File: src/rtl/aes_rx_frame_ctrl.sv
// UART-to-AES framing controller: decodes a command byte, collects a 16-byte
// block and either loads the AES key or launches an encrypt/decrypt operation.
module aes_rx_frame_ctrl #(
    parameter int CLK_FREQ   = 100_000_000,
    parameter int TIMEOUT_US = 1000
) (
    input  logic         clk,
    input  logic         rst_n,
    input  logic [7:0]   rx_byte,
    input  logic         rx_valid,
    input  logic         aes_done,
    output logic [127:0] aes_key,
    output logic [127:0] aes_data,
    output logic         aes_mode,
    output logic         aes_start,
    output logic         key_valid,
    output logic         busy,
    output logic         frame_err,
    output logic [1:0]   err_code
);

    localparam int TIMEOUT_CYC = (CLK_FREQ / 1_000_000) * TIMEOUT_US;
    localparam int TMO_W       = (TIMEOUT_CYC > 1) ? $clog2(TIMEOUT_CYC + 1) : 1;
    localparam logic [TMO_W-1:0] TMO_LAST = TMO_W'(TIMEOUT_CYC - 1);

    localparam logic [7:0] CMD_KEY = 8'hA5;
    localparam logic [7:0] CMD_ENC = 8'h5E;
    localparam logic [7:0] CMD_DEC = 8'h5D;

    localparam logic [1:0] ERR_CMD     = 2'd1;
    localparam logic [1:0] ERR_TIMEOUT = 2'd2;
    localparam logic [1:0] ERR_OVERRUN = 2'd3;

    typedef enum logic [1:0] {
        IDLE      = 2'd0,
        COLLECT   = 2'd1,
        START     = 2'd2,
        WAIT_DONE = 2'd3
    } state_t;

    state_t             state_q,     state_d;
    logic [127:0]       stage_q,     stage_d;
    logic [3:0]         cnt_q,       cnt_d;
    logic [TMO_W-1:0]   tmo_q,       tmo_d;
    logic               cmd_key_q,   cmd_key_d;
    logic               cmd_dec_q,   cmd_dec_d;
    logic [127:0]       key_q,       key_d;
    logic [127:0]       data_q,      data_d;
    logic               mode_q,      mode_d;
    logic               kv_q,        kv_d;
    logic               err_q,       err_d;
    logic [1:0]         code_q,      code_d;

    logic [127:0]       stage_shift;
    logic               cmd_ok;

    assign stage_shift = {stage_q[119:0], rx_byte};
    // Data commands are only meaningful once a key exists.
    assign cmd_ok = (rx_byte == CMD_KEY) ||
                    (((rx_byte == CMD_ENC) || (rx_byte == CMD_DEC)) && kv_q);

    always_comb begin
        state_d   = state_q;
        stage_d   = stage_q;
        cnt_d     = cnt_q;
        tmo_d     = tmo_q;
        cmd_key_d = cmd_key_q;
        cmd_dec_d = cmd_dec_q;
        key_d     = key_q;
        data_d    = data_q;
        mode_d    = mode_q;
        kv_d      = kv_q;
        err_d     = 1'b0;
        code_d    = code_q;

        unique case (state_q)
            IDLE: begin
                if (rx_valid) begin
                    if (cmd_ok) begin
                        cmd_key_d = (rx_byte == CMD_KEY);
                        cmd_dec_d = (rx_byte == CMD_DEC);
                        cnt_d     = 4'd0;
                        tmo_d     = '0;
                        state_d   = COLLECT;
                    end else begin
                        err_d  = 1'b1;
                        code_d = ERR_CMD;
                    end
                end
            end

            COLLECT: begin
                // A byte in the expiry cycle wins over the timeout.
                if (rx_valid) begin
                    stage_d = stage_shift;
                    tmo_d   = '0;
                    cnt_d   = cnt_q + 4'd1;
                    if (cnt_q == 4'd15) begin
                        if (cmd_key_q) begin
                            key_d   = stage_shift;
                            kv_d    = 1'b1;
                            state_d = IDLE;
                        end else begin
                            data_d  = stage_shift;
                            mode_d  = cmd_dec_q;
                            state_d = START;
                        end
                    end
                end else if (tmo_q == TMO_LAST) begin
                    err_d   = 1'b1;
                    code_d  = ERR_TIMEOUT;
                    tmo_d   = '0;
                    cnt_d   = 4'd0;
                    state_d = IDLE;
                end else begin
                    tmo_d = tmo_q + TMO_W'(1);
                end
            end

            START: begin
                state_d = WAIT_DONE;
                if (rx_valid) begin
                    err_d  = 1'b1;
                    code_d = ERR_OVERRUN;
                end
            end

            WAIT_DONE: begin
                if (aes_done) begin
                    state_d = IDLE;
                end
                if (rx_valid) begin
                    err_d  = 1'b1;
                    code_d = ERR_OVERRUN;
                end
            end

            default: state_d = IDLE;
        endcase
    end

    always_ff @(posedge clk) begin
        if (!rst_n) begin
            state_q   <= IDLE;
            stage_q   <= '0;
            cnt_q     <= '0;
            tmo_q     <= '0;
            cmd_key_q <= 1'b0;
            cmd_dec_q <= 1'b0;
            key_q     <= '0;
            data_q    <= '0;
            mode_q    <= 1'b0;
            kv_q      <= 1'b0;
            err_q     <= 1'b0;
            code_q    <= '0;
        end else begin
            state_q   <= state_d;
            stage_q   <= stage_d;
            cnt_q     <= cnt_d;
            tmo_q     <= tmo_d;
            cmd_key_q <= cmd_key_d;
            cmd_dec_q <= cmd_dec_d;
            key_q     <= key_d;
            data_q    <= data_d;
            mode_q    <= mode_d;
            kv_q      <= kv_d;
            err_q     <= err_d;
            code_q    <= code_d;
        end
    end

    assign aes_key   = key_q;
    assign aes_data  = data_q;
    assign aes_mode  = mode_q;
    assign aes_start = (state_q == START);
    assign key_valid = kv_q;
    assign busy      = (state_q != IDLE);
    assign frame_err = err_q;
    assign err_code  = code_q;

endmodule

File: config.mk
export PLATFORM = ihp-sg13g2
export DESIGN_NAME = aes_rx_frame_ctrl
export DESIGN_NICKNAME = d
export VERILOG_FILES = /design/src/rtl/aes_rx_frame_ctrl.sv
export SDC_FILE = /design/constraint.sdc
export NUM_CORES = 1
export LEC_CHECK = 0
export CORE_ASPECT_RATIO = 0.8
export CORE_UTILIZATION = 35
export CTS_CLUSTER_DIAMETER = 100
export DETAILED_ROUTE_END_ITERATION = 10
export DONT_BUFFER_PORTS = 1
export PLACE_DENSITY = 0.55
export SLEW_MARGIN = 20
export SYNTH_ARGS = -nofsm -noshare
export SYNTH_HDL_FRONTEND = slang
export SYNTH_SLANG_ARGS = --single-unit
File: constraint.sdc
create_clock -name clk -period 1.4 [get_ports clk]
set_clock_uncertainty 0.1 [all_clocks]
set_input_delay 0.21 -clock clk [delete_from_list [all_inputs] [get_ports clk]]
set_output_delay 0.21 -clock clk [all_outputs]
set_load 0.02 [all_outputs]
File: ihp-sg13g2_excerpts/config.mk
# From ihp-sg13g2/config.mk (excerpt)
# The design's config.mk overrides what is set with ?=.
export DONT_USE_CELLS += \
sg13g2_lgcp_1 \
sg13g2_sighold \
sg13g2_slgcp_1 \
sg13g2_dfrbp_2
export CORE_MARGIN ?= 17.5
export PLACE_DENSITY ?= 0.65
export MIN_ROUTING_LAYER    ?= Metal2
export MAX_ROUTING_LAYER    ?= Metal5
File: ihp-sg13g2_excerpts/tech.lef
# From ihp-sg13g2/lef/sg13g2_tech.lef (excerpt)
LAYER Metal1
  TYPE ROUTING ;
  DIRECTION HORIZONTAL ;
  PITCH 0.42 ;
  WIDTH 0.16 ;
END Metal1
LAYER Metal2
  TYPE ROUTING ;
  DIRECTION VERTICAL ;
  PITCH 0.48 ;
  WIDTH 0.20 ;
END Metal2
LAYER Metal3
  TYPE ROUTING ;
  DIRECTION HORIZONTAL ;
  PITCH 0.42 ;
  WIDTH 0.20 ;
END Metal3
LAYER Metal4
  TYPE ROUTING ;
  DIRECTION VERTICAL ;
  PITCH 0.48 ;
  WIDTH 0.20 ;
END Metal4
LAYER Metal5
  TYPE ROUTING ;
  DIRECTION HORIZONTAL ;
  PITCH 0.42 ;
  WIDTH 0.20 ;
END Metal5
# From ihp-sg13g2/lef/sg13g2_stdcell.lef (excerpt)
SITE CoreSite
  CLASS CORE ;
  SIZE 0.48 BY 3.78 ;
END CoreSite
File: ihp-sg13g2_excerpts/setRC.tcl
# From ihp-sg13g2/setRC.tcl (excerpt)
# kohm/um and pF/um, for estimates until the routed wires are extracted.
set_layer_rc -layer Metal2 -resistance 2.53519E-03 -capacitance 1.69121E-04
set_layer_rc -layer Metal3 -resistance 1.54329E-03 -capacitance 1.82832E-04
set_layer_rc -layer Metal4 -resistance 6.31424E-04 -capacitance 1.66454E-04
set_layer_rc -layer Metal5 -resistance 6.84051E-04 -capacitance 8.57431E-05
set_wire_rc -signal -resistance 2.07259E-03 -capacitance 1.73072E-04
set_wire_rc -clock -resistance 2.48603E-03 -capacitance 1.44812E-04
File: ihp-sg13g2_excerpts/cells.lib
/* An excerpt, not the whole library; the values are those that the flow read. It holds, for a
   selection of cell families, the type with the most instances after synthesis (run 1). It also
   covers part of the worst setup path after layout (run 1). Delay tables are given for some arcs of
   that path. Other cells, attributes and tables are omitted. */
/* ihp-sg13g2/lib/sg13g2_stdcell_typ_1p20V_25C.lib */
library (sg13g2_stdcell_typ_1p20V_25C) {
  delay_model : table_lookup;
  capacitive_load_unit (1,pf);
  leakage_power_unit : "1pW";
  time_unit : "1ns";
  voltage_unit : "1V";
  nom_temperature : 25;
  nom_voltage : 1.2;
  operating_conditions (sg13g2_stdcell_typ_1p20V_25C) {
    process : 1;
    temperature : 25;
    voltage : 1.2;
  }
  lu_table_template (TIMING_DELAY_7x7ds1) {
    variable_1 : input_net_transition;
    variable_2 : total_output_net_capacitance;
  }
  cell (sg13g2_a21oi_1) {
    area : 9.072;
    cell_leakage_power : 114.477;
    pin (Y) {
      direction : "output";
      function : "!((A1*A2)+B1)";
    }
    pin (A1) {
      direction : "input";
      capacitance : 0.00301392;
    }
    pin (A2) {
      direction : "input";
      capacitance : 0.00304949;
    }
    pin (B1) {
      direction : "input";
      capacitance : 0.00287829;
    }
  }
  cell (sg13g2_a21oi_2) {
    area : 14.5152;
    pin (Y) {
      direction : "output";
      function : "!((A1*A2)+B1)";
      timing () {
        related_pin : "A1";
        timing_sense : negative_unate;
        timing_type : combinational;
        cell_fall (TIMING_DELAY_7x7ds1) {
          index_1 ("0.0186, 0.0966, 0.174, 0.3294, 0.6408, 1.263, 2.5074");
          index_2 ("0.001, 0.0468, 0.078, 0.1296, 0.216, 0.36, 0.6");
          values ( \
            "0.0360945, 0.133629, 0.197825, 0.303535, 0.480483, 0.774502, 1.26474", \
            "0.0637239, 0.17566, 0.240317, 0.346135, 0.522742, 0.817585, 1.30751", \
            "0.0806653, 0.212489, 0.280869, 0.38807, 0.564745, 0.85905, 1.34941", \
            "0.103948, 0.270867, 0.350547, 0.467041, 0.647822, 0.942339, 1.43191", \
            "0.136403, 0.357858, 0.45845, 0.598073, 0.801582, 1.10925, 1.60085", \
            "0.179835, 0.48178, 0.614215, 0.795996, 1.04603, 1.40259, 1.93011", \
            "0.237309, 0.647697, 0.831107, 1.07427, 1.40553, 1.85557, 2.48591" \
          );
        }
      }
    }
    pin (A1) {
      direction : "input";
      capacitance : 0.00581304;
    }
    pin (A2) {
      direction : "input";
      capacitance : 0.00608028;
    }
    pin (B1) {
      direction : "input";
      capacitance : 0.00564011;
    }
  }
  cell (sg13g2_buf_2) {
    area : 9.072;
    pin (X) {
      direction : "output";
      function : "A";
      timing () {
        related_pin : "A";
        timing_sense : positive_unate;
        timing_type : combinational;
        cell_rise (TIMING_DELAY_7x7ds1) {
          index_1 ("0.0186, 0.0966, 0.174, 0.3294, 0.6408, 1.263, 2.5074");
          index_2 ("0.001, 0.0468, 0.078, 0.1296, 0.216, 0.36, 0.6");
          values ( \
            "0.0560683, 0.126202, 0.169967, 0.241918, 0.362315, 0.562233, 0.895548", \
            "0.0935084, 0.164723, 0.20844, 0.280341, 0.400506, 0.601202, 0.934418", \
            "0.117733, 0.190429, 0.234213, 0.306203, 0.42641, 0.626761, 0.960431", \
            "0.152792, 0.229717, 0.272788, 0.344359, 0.46425, 0.664215, 0.997503", \
            "0.200937, 0.287749, 0.330368, 0.401223, 0.520785, 0.719891, 1.05289", \
            "0.26609, 0.368462, 0.411913, 0.48229, 0.601108, 0.800279, 1.13212", \
            "0.354724, 0.48041, 0.528316, 0.600564, 0.719995, 0.917843, 1.24889" \
          );
        }
      }
    }
    pin (A) {
      direction : "input";
      capacitance : 0.00261926;
    }
  }
  cell (sg13g2_dfrbpq_1) {
    area : 48.9888;
    cell_leakage_power : 510.516;
    pin (Q) {
      direction : "output";
      function : "IQ";
    }
    pin (CLK) {
      direction : "input";
      capacitance : 0.00276968;
    }
    pin (D) {
      direction : "input";
      capacitance : 0.00141962;
    }
    pin (RESET_B) {
      direction : "input";
      capacitance : 0.00508666;
    }
    ff (IQ,IQN) {
      clear : "RESET_B'";
      clocked_on : "CLK";
      next_state : "D";
    }
  }
  cell (sg13g2_nand2_1) {
    area : 7.2576;
    cell_leakage_power : 81.2456;
    pin (Y) {
      direction : "output";
      function : "!(A*B)";
    }
    pin (A) {
      direction : "input";
      capacitance : 0.00288593;
    }
    pin (B) {
      direction : "input";
      capacitance : 0.00297812;
    }
  }
  cell (sg13g2_nand2_2) {
    area : 10.8864;
    pin (Y) {
      direction : "output";
      function : "!(A*B)";
      timing () {
        related_pin : "A";
        timing_sense : negative_unate;
        timing_type : combinational;
        cell_fall (TIMING_DELAY_7x7ds1) {
          index_1 ("0.0186, 0.0966, 0.174, 0.3294, 0.6408, 1.263, 2.5074");
          index_2 ("0.001, 0.0468, 0.078, 0.1296, 0.216, 0.36, 0.6");
          values ( \
            "0.027759, 0.128487, 0.194985, 0.3049, 0.488909, 0.795165, 1.30555", \
            "0.0486642, 0.169885, 0.237191, 0.347275, 0.531201, 0.837848, 1.34838", \
            "0.0604594, 0.205843, 0.277278, 0.388975, 0.572965, 0.879277, 1.39052", \
            "0.0763355, 0.262417, 0.345925, 0.467489, 0.655471, 0.962134, 1.4726", \
            "0.099341, 0.346731, 0.452737, 0.598365, 0.809961, 1.12933, 1.64114", \
            "0.131764, 0.467953, 0.607116, 0.796369, 1.05556, 1.42464, 1.97195", \
            "0.178595, 0.631576, 0.82412, 1.07624, 1.41814, 1.88283, 2.53313" \
          );
        }
      }
    }
    pin (A) {
      direction : "input";
      capacitance : 0.00559162;
    }
    pin (B) {
      direction : "input";
      capacitance : 0.00571313;
    }
  }
}
# Use of the excerpt's cells after synthesis (run 1)
[synth_cell_usage]
columns = ["cell_type", "count", "total_area_um2"]
rows = [
  ["nand2_1", 511, 3708.6],
  ["dfrbpq_1", 406, 19889.5],
  ["a21oi_1", 389, 3529.0],
  ["buf_2", 15, 136.1],
  ["types not in the excerpt (28)", 519, 5385.1],
  ["all cells", 1840, 32648.2],
]

# Worst setup path after layout (run 1), arc by arc
# Loads are pin plus wire capacitance. Wire resistance can move a delay away from a plain table lookup.
[layout_launch]
path_type = "reg2reg"
launch_clk_at_ns = 0.2880
[layout_arcs]
columns = ["cell_type", "arc", "edges", "wire_delay_in_ns", "input_slew_ns", "fanout", "output_load_pF", "cell_delay_ns"]
rows = [
  ["dfrbpq_1", "CLK -> Q", "rise -> rise", 0.0000, 0.0259, 2, 0.0062, 0.1751],
  ["nor2b_2", "B_N -> Y", "rise -> rise", 0.0000, 0.0360, 2, 0.0102, 0.1142],
  ["nand2_2", "A -> Y", "rise -> fall", 0.0001, 0.0621, 2, 0.0105, 0.0626],
  ["nor3_2", "B -> Y", "fall -> rise", 0.0000, 0.0487, 2, 0.0063, 0.0979],
  ["buf_1", "A -> X", "rise -> rise", 0.0000, 0.0906, 1, 0.0052, 0.0927],
  ["and2_2", "B -> X", "rise -> rise", 0.0000, 0.0328, 3, 0.0321, 0.1451],
  ["buf_2", "A -> X", "rise -> rise", 0.0004, 0.0814, 1, 0.0096, 0.0994],
  ["buf_8", "A -> X", "rise -> rise", 0.0001, 0.0330, 4, 0.0660, 0.0869],
  ["buf_16", "A -> X", "rise -> rise", 0.0029, 0.0453, 7, 0.1037, 0.0884],
  ["buf_16", "A -> X", "rise -> rise", 0.0023, 0.0393, 6, 0.0306, 0.0718],
  ["nand2b_1", "A_N -> Y", "rise -> rise", 0.0002, 0.0223, 1, 0.0104, 0.0810],
  ["a21oi_2", "A1 -> Y", "rise -> fall", 0.0001, 0.0667, 1, 0.0054, 0.0634],
]
[layout_path_end]
t_arrival_ns = 1.4729
required_ns = 1.4663
setup_slack_ns = -0.0067

==> impl_results.md, run 1 <==
* Outcome: finished, violations left
* Failing checks: negative setup slack
* Sequential fraction of the synthesis area at slightly above 60%
* Fin crit share at 100%
* Max FO, Critical Path at 7
* Initial core utilization at 35.7%
* First-pass GRT wire length at between 100 and 150 mm
* Period minus WS final at 1.41 ns
* Yosys warnings at 1
* Synth area leaders: dfrbpq_1, nand2_1, a21oi_1
* Slowest CP cell: dfrbpq_1
* Initial antenna violation count at 0
* Ratio of cells with drive above 1 in the final layout at between 15 and 20%
* Post-detail-place hpwl at 53.8 mm
* Final Max Slew Viols at 0
* Ant diodes at 0
* Via count of the first global-routing pass at approximately 14000
* Most numerous cell on the critical path: buf_16
* Least-Margin Pin Slew at 0.230 ns
* Top cell type's share of synthesized area at 60.9%
* DRT iter0 DRCs at 600
* Antenna-violating nets left at 0
* Clk sinks at 406
* N_taps at 0
* Fillers at 5209
* Crit path capture type: flop
* Clock buffer depth at 3
* CTS HTree Levels at 3
* Hold Vio Cnt, Final at 0
* Max-slew headroom at 90.8%
* Max-cap viol count at 0
* Synthesized instance count at around 1800
* DRC viols at 0
* Tot GR Track Use at 7.77%
* Slowest stage delay, CP at between 0.15 and 0.2 ns
* Critical-path cell list: nor2b_2, nand2_2, nor3_2, buf_1, and2_2, buf_2, buf_8, buf_16, buf_16, nand2b_1, a21oi_2
* WL final at 71.4 mm
* Hold Path Class: in2reg
* Row count at 71
* Vias per inst at 5.52
* Area leader, netlist: dfrbpq_1
* TritonCTS clock tree: done
* Worst-path clk slew at 0.03 ns
* Synth Flop Type: dfrbpq_1
* R2r setup slk at -0.007 ns
* Post-place setup slack at -0.206 ns
* Largest net degree at the start of global routing at 14
* Average wire per standard cell at 28.7 µm
* Number of distinct library cells after synthesis at 32
* Top Ports at 275
* Average size of a mapped cell at ~18 µm²
* Final Instance Count excl. Fillers at 2488
* Commonest cells after routing, fill and taps aside: nand2_1, tiehi, dfrbpq_1
* Worst-Skew Late Latency at 0.29 ns
* Max-fanout violation count at 0
* GP Congestion at 0.479
* DR vias at 13700
* Power Density at 614 nW/µm²
* Root Buffer: buf_16
* Peak VDD IR at 0.0339 V
* RSZ-0062 raised after global routing: true
* NumNets Final at 2494
* Count of final setup violators at 2
* FMAX at 711 MHz
* Critical Path AT at around 1.5 ns
* Core area at around 91000 µm²
* Layout area overhead at 32.0%
* Die H at 308 µm
* Setup CP Type: reg2reg
* Power, Total at 26.5 mW
* Static leakage at 3320 nW
* Mapped cell area at 32600 µm²
* Yosys reg bits at approximately 410
* DR pass1 iterations at 4
* Number of cells after detailed placement at 2384
* GRT overflow at 0
* Chip Width at 376 µm
* PortBufs at 0
* Critical path startpoint category: flop
* Critical Path RT at approximately 1.5 ns
* Number of buffers created by CTS at 61
* Final worst setup slack at -0.00666 ns
* Full die area at 116000 µm²
-- report_power, final --
group / internal (mW) / switching, mW
sequential: 15.7 / 0.00509
combinational: 0.0844 / 0.292
clock: 6.85 / 3.52
total: 22.7 / 3.82
-- final cells by class --
cell class | instances | area [µm²] | share of cell area, %
clock inverters | 3 | 18.1 | 0.0421
repair buffers | 320 | 5510 | 12.8
multi-input cells | 1271 | 11700 | 27.1
clock buffers | 66 | 2990 | 6.94
inverters | 16 | 87.1 | 0.202
tie cells | 406 | 2950 | 6.84
flip-flops and latches | 406 | 19900 | 46.1
-- layer usage --
layer	GRT usage, %	wire length (µm)	up-vias
Metal1	-	-	7231
Metal2	19.3	39600	6354
Metal3	12.5	31000	145
Metal4	0.0368	864	0
Metal5	0	0	-
-- cell usage after synthesis, drive strengths merged (3+ instances only) --
master	n
nand2	511
dfrbpq	406
a21oi	389
nand2b	262
buf	146
nor2	19
inv	16
o21ai	14
xnor2	14
nand3	9
nor3	9
nor4	9
and2	8
or3	5
nand4	4
nor2b	4
a221oi	3
-- logic make-up (layout without fill, tap and decap cells) --
logic type      count (synthesis)  after routing  synth area share [%]
other cells                     1            406                0.0222
xor+xnor                       15             15                 0.667
simple gates                  847            847                  20.8
flops                         406            406                  60.9
buf+inv                       162            405                  6.11
compound gates                409            409                  11.4
-- critical path: cells and delay by family (launching register included) --
| family | cells | cell delay [ns] |
|---|---|---|
| AOI/OAI and AO/OA | 1 | 0.06 |
| buffers and inverters | 5 | 0.44 |
| DFF | 1 | 0.18 |
| and+or+nand+nor | 5 | 0.50 |
-- sequential cells by signal, indices dropped and copies added, names as in the netlist --
register	cells
cmd_dec_q	1
err_code	2
key_valid	1
aes_key	128
frame_err	1
tmo_q	17
aes_mode	1
state_q	2
cnt_q	4
stage_q	120
aes_data	128
cmd_key_q	1
-- repair_timing --
item,4_1_cts,5_1_grt
gates resized for setup,26,348
endpoints found under the setup margin,253,245
pin swaps,4,112
hold endpoints to repair,42,0
hold buffers,12,0
setup buffers,5,18
-- stage by stage --
step                TNS (ns)  instance area (µm²)  hold slack (ns)  util [%]
global route           -6.00                43100           0.0323      47.1
finish               -0.0121                43100           0.0555      47.1
global placement       -6.60                36800            0.188      40.2
detailed placement    -11.65                36800            0.194      40.3
floorplan                  0                35600            0.167         -
CTS                  -0.0322                40300          0.00490      44.1
-- path summary, 6_finish.rpt --
path	from	end	cells after the start
setup / recovery	state_q[0]$_SDFFE_PN0P_	aes_key[84]$_SDFFE_PN0P_	11
hold / removal	rx_byte[7]	cmd_dec_q$_SDFFE_PN0P_	4
setup reg to reg	state_q[0]$_SDFFE_PN0P_	aes_key[84]$_SDFFE_PN0P_	11
hold reg to reg	cmd_dec_q$_SDFFE_PN0P_	cmd_dec_q$_SDFFE_PN0P_	2
Note: power is estimated with default switching activity, not from simulation.
==> run 2, diff against run 1 <==
--- a/config.mk
+++ b/config.mk
@@ -11,6 +11,7 @@
 export DETAILED_ROUTE_END_ITERATION = 10
 export DONT_BUFFER_PORTS = 1
 export PLACE_DENSITY = 0.55
+export SETUP_SLACK_MARGIN = 0.5
 export SLEW_MARGIN = 20
 export SYNTH_ARGS = -nofsm -noshare
 export SYNTH_HDL_FRONTEND = slang
==> impl_results.md, run 2 (synthesis gave the netlist of run 1 again) <==
* NumNets Final at 2532 (was 2494)
* Clk sinks at 406 (unchanged)
* Full die area at 116000 µm² (unchanged)
* Pint at 22.7 mW (about the same)
* GP Congestion at 0.473 (was 0.479)
* R2r endpoint: aes_mode$_SDFFE_PN0P_ (was aes_key[84]$_SDFFE_PN0P_)
* N_taps at 0 (unchanged)
* DR vias at 13900 (was 13700)
* Antenna-violating nets left at 0 (unchanged)
* Initial antenna violation count at 0 (unchanged)
* Core area at 91500 µm² (unchanged)
* Worst R2R Start: state_q[0]$_SDFFE_PN0P_ (unchanged)
* Largest net degree at the start of global routing at 16 (was 14)
* Hold Vio Cnt, Final at 18 (was 0)
* Metal2 wire length at 43.2 mm (was 39.6 mm)
* Final worst setup slack at 0.0121 ns (was -0.00666 ns)
* Setup CP Type: reg2reg (unchanged)
* Commonest cells after routing, fill and taps aside: tiehi, nand2_2, dfrbpq_2 (was nand2_1, tiehi, dfrbpq_1)
* Worst-Skew Late Latency at 0.29 ns (about the same)
* Comb power frac at 1.5% (was 1.4%)
* NetSw at 3.90 mW (was 3.82 mW)
* Peak VDD IR at 0.0342 V (was 0.0339 V)
* Worst hold slack at -0.0918 ns (was 0.0555 ns)
* Die H at 308 µm (unchanged)
* Vias per inst at 5.50 (was 5.52)
* Average wire per standard cell at 29.9 µm (was 28.7 µm)
* Hold Path Class: in2reg (unchanged)
* DRT iter0 DRCs at 526 (was 600)
* Metal3 WL at 31.4 mm (was 31.0 mm)
* Max FO, Critical Path at 7 (unchanged)
* Post-place setup slack at -0.0277 ns (was -0.206 ns)
* Ant diodes at 0 (unchanged)
* Metal4 wire len at 984 µm (was 864 µm)
* Period minus WS final at 1.39 ns (was 1.41 ns)
* Critical Path RT at 1.47 ns (about the same)
* Chip Width at 376 µm (unchanged)
* Total negative slack at 0 ns (was -0.0121 ns)
* Critical Path AT at 1.46 ns (was 1.47 ns)
* Reg power frac at 59.1% (was 59.4%)
* Initial core utilization at 35.7% (unchanged)
* DRC viols at 0 (unchanged)
* Final Max Slew Viols at 0 (unchanged)
* Post-detail-place hpwl at 54.4 mm (was 53.8 mm)
* Max-fanout violation count at 0 (unchanged)
* Clock buffer depth at 3 (unchanged)
* Count of final setup violators at 0 (was 2)
* Multi-input gate area at 13500 µm² (was 11700 µm²)
* Critical hold path startpoint: rst_n (was rx_byte[7])
* Hold Buf Count CTS at 9 (was 12)
* Switching share of power at 14.6% (was 14.4%)
* Static leakage at 3130 nW (was 3320 nW)
* Power Density at 548 nW/µm² (was 614 nW/µm²)
* Highest routed layer: Metal4 (unchanged)
* Crit path capture type: flop (unchanged)
* Share of total power in the clock network at 39.4% (was 39.2%)
* TritonCTS clock tree: done (unchanged)
* Failing checks: negative hold slack (was negative setup slack)
* First-pass GRT wire length at 107 mm (was 105 mm)
* Hold EP: err_code[0]$_SDFFE_PN0P_ (was cmd_dec_q$_SDFFE_PN0P_)
* GRT overflow at 0 (unchanged)
* Max-cap viol count at 0 (unchanged)
* Max-slew headroom at 89.6% (was 90.8%)
* Number of buffers created by CTS at 62 (was 61)
* Outcome: finished, violations left (unchanged)
* R2r setup slk at 0.01 ns (was -0.007 ns)
* Fillers at 4815 (was 5209)
* FF+latch area at 20400 µm² (was 19900 µm²)
* RSZ-0062 raised after global routing: true (unchanged)
* Row count at 71 (unchanged)
* Fin crit share at 99.1% (was 100%)
* Via count of the first global-routing pass at 14200 (was 14000)
* DR pass1 iterations at 4 (unchanged)
* Layout area overhead at 49.1% (was 32.0%)
* CTS HTree Levels at 3 (unchanged)
* Least-Margin Pin Slew at 0.260 ns (was 0.230 ns)
* Ratio of cells with drive above 1 in the final layout at 46.8% (was 17.5%)
* Tot GR Track Use at 8.03% (was 7.77%)
* Critical path startpoint category: flop (unchanged)
* Worst Reg-to-Reg Cells at 10 (was 11)
* FMAX at 721 MHz (was 711 MHz)
* Worst hold stages at 2 (was 4)
* Root Buffer: buf_16 (unchanged)
* WL final at 75.6 mm (was 71.4 mm)
* Worst-path clk slew at 0.03 ns (about the same)
* Commonest non-fill, non-tap cell in the layout: tiehi
* PortBufs at 0 (unchanged)
* Top Ports at 275 (unchanged)
==> run 2: metal layers <==
layer / vias to the layer above / global-route usage [%]
Metal3: 158 / 12.6
Metal5: - / 0
Metal4: 0 / 0.0221
Metal2: 6434 / 20.3
Metal1: 7313 / -
==> run 2: how the worst max path moves through the flow <==
stage	start	to	slack (ns)	cells after the start
6_report	state_q[0]$_SDFFE_PN0P_	aes_mode$_SDFFE_PN0P_	0.01	10
3_5_place_dp	state_q[0]$_SDFFE_PN0P_	aes_key[37]$_SDFFE_PN0P_	-0.03	9
5_1_grt	tmo_q[3]$_SDFFE_PN0P_	tmo_q[5]$_SDFFE_PN0P_	-0.07	7
4_1_cts	tmo_q[2]$_SDFFE_PN0P_	cnt_q[3]$_SDFFE_PN0P_	0.02	7
3_3_place_gp	state_q[0]$_SDFFE_PN0P_	aes_key[42]$_SDFFE_PN0P_	0.01	9
2_1_floorplan	tmo_q[0]$_SDFFE_PN0P_	tmo_q[10]$_SDFFE_PN0P_	0.07	8
==> run 2: cell type report <==
| cell class | instances | share of cell area [%] |
|---|---|---|
| inverters | 16 | 0.186 |
| flip-flops and latches | 406 | 41.9 |
| clock inverters | 3 | 0.0559 |
| multi-input cells | 1271 | 27.8 |
| repair buffers | 357 | 17.9 |
| clock buffers | 68 | 6.20 |
| tie cells | 406 | 6.05 |
==> run 2: worst max-delay path, cell delays in order, from the launching register on <==
cell and delay, ns:
dfrbpq_1 0.18, nor2b_2 0.13, nand2_2 0.07, nor3_2 0.08, nor2b_2 0.21, buf_16 0.14
buf_16 0.09, buf_8 0.07, buf_1 0.06, nand2b_1 0.08, a21oi_2 0.06
==> run 2: metrics by stage <==
stage               instance area [µm²]  cells  power, mW  util (%)  hold WS, ns
floorplan                         37900   2245       16.1         -        0.174
global placement                  37100   2365       16.1      40.6        0.191
detailed placement                37100   2365       16.1      40.6        0.206
CTS                               44300   2501       26.7      48.4       -0.136
global route                      48700   2527       27.3      53.2       -0.123
finish                            48700   2527       26.6      53.2      -0.0918
==> run 2: repair_timing <==
action / in CTS / in global routing
endpoints found under the setup margin: 617 / 669
pin swaps: 138 / 233
setup buffers: 56 / 26
gates resized for setup: 387 / 765
endpoints found under the hold margin: 42 / 18
cloned: 0 / 0
==> run 2: power by group through the flow <==
stage | Sequential [mW] | Clock [mW] | Combinational (mW)
floorplan | 15.9 | 0 | 0.218
global placement | 15.9 | 0 | 0.290
detailed placement | 15.9 | 0 | 0.291
CTS | 15.7 | 10.6 | 0.336
global route | 15.8 | 11.1 | 0.436
finish | 15.8 | 10.5 | 0.388
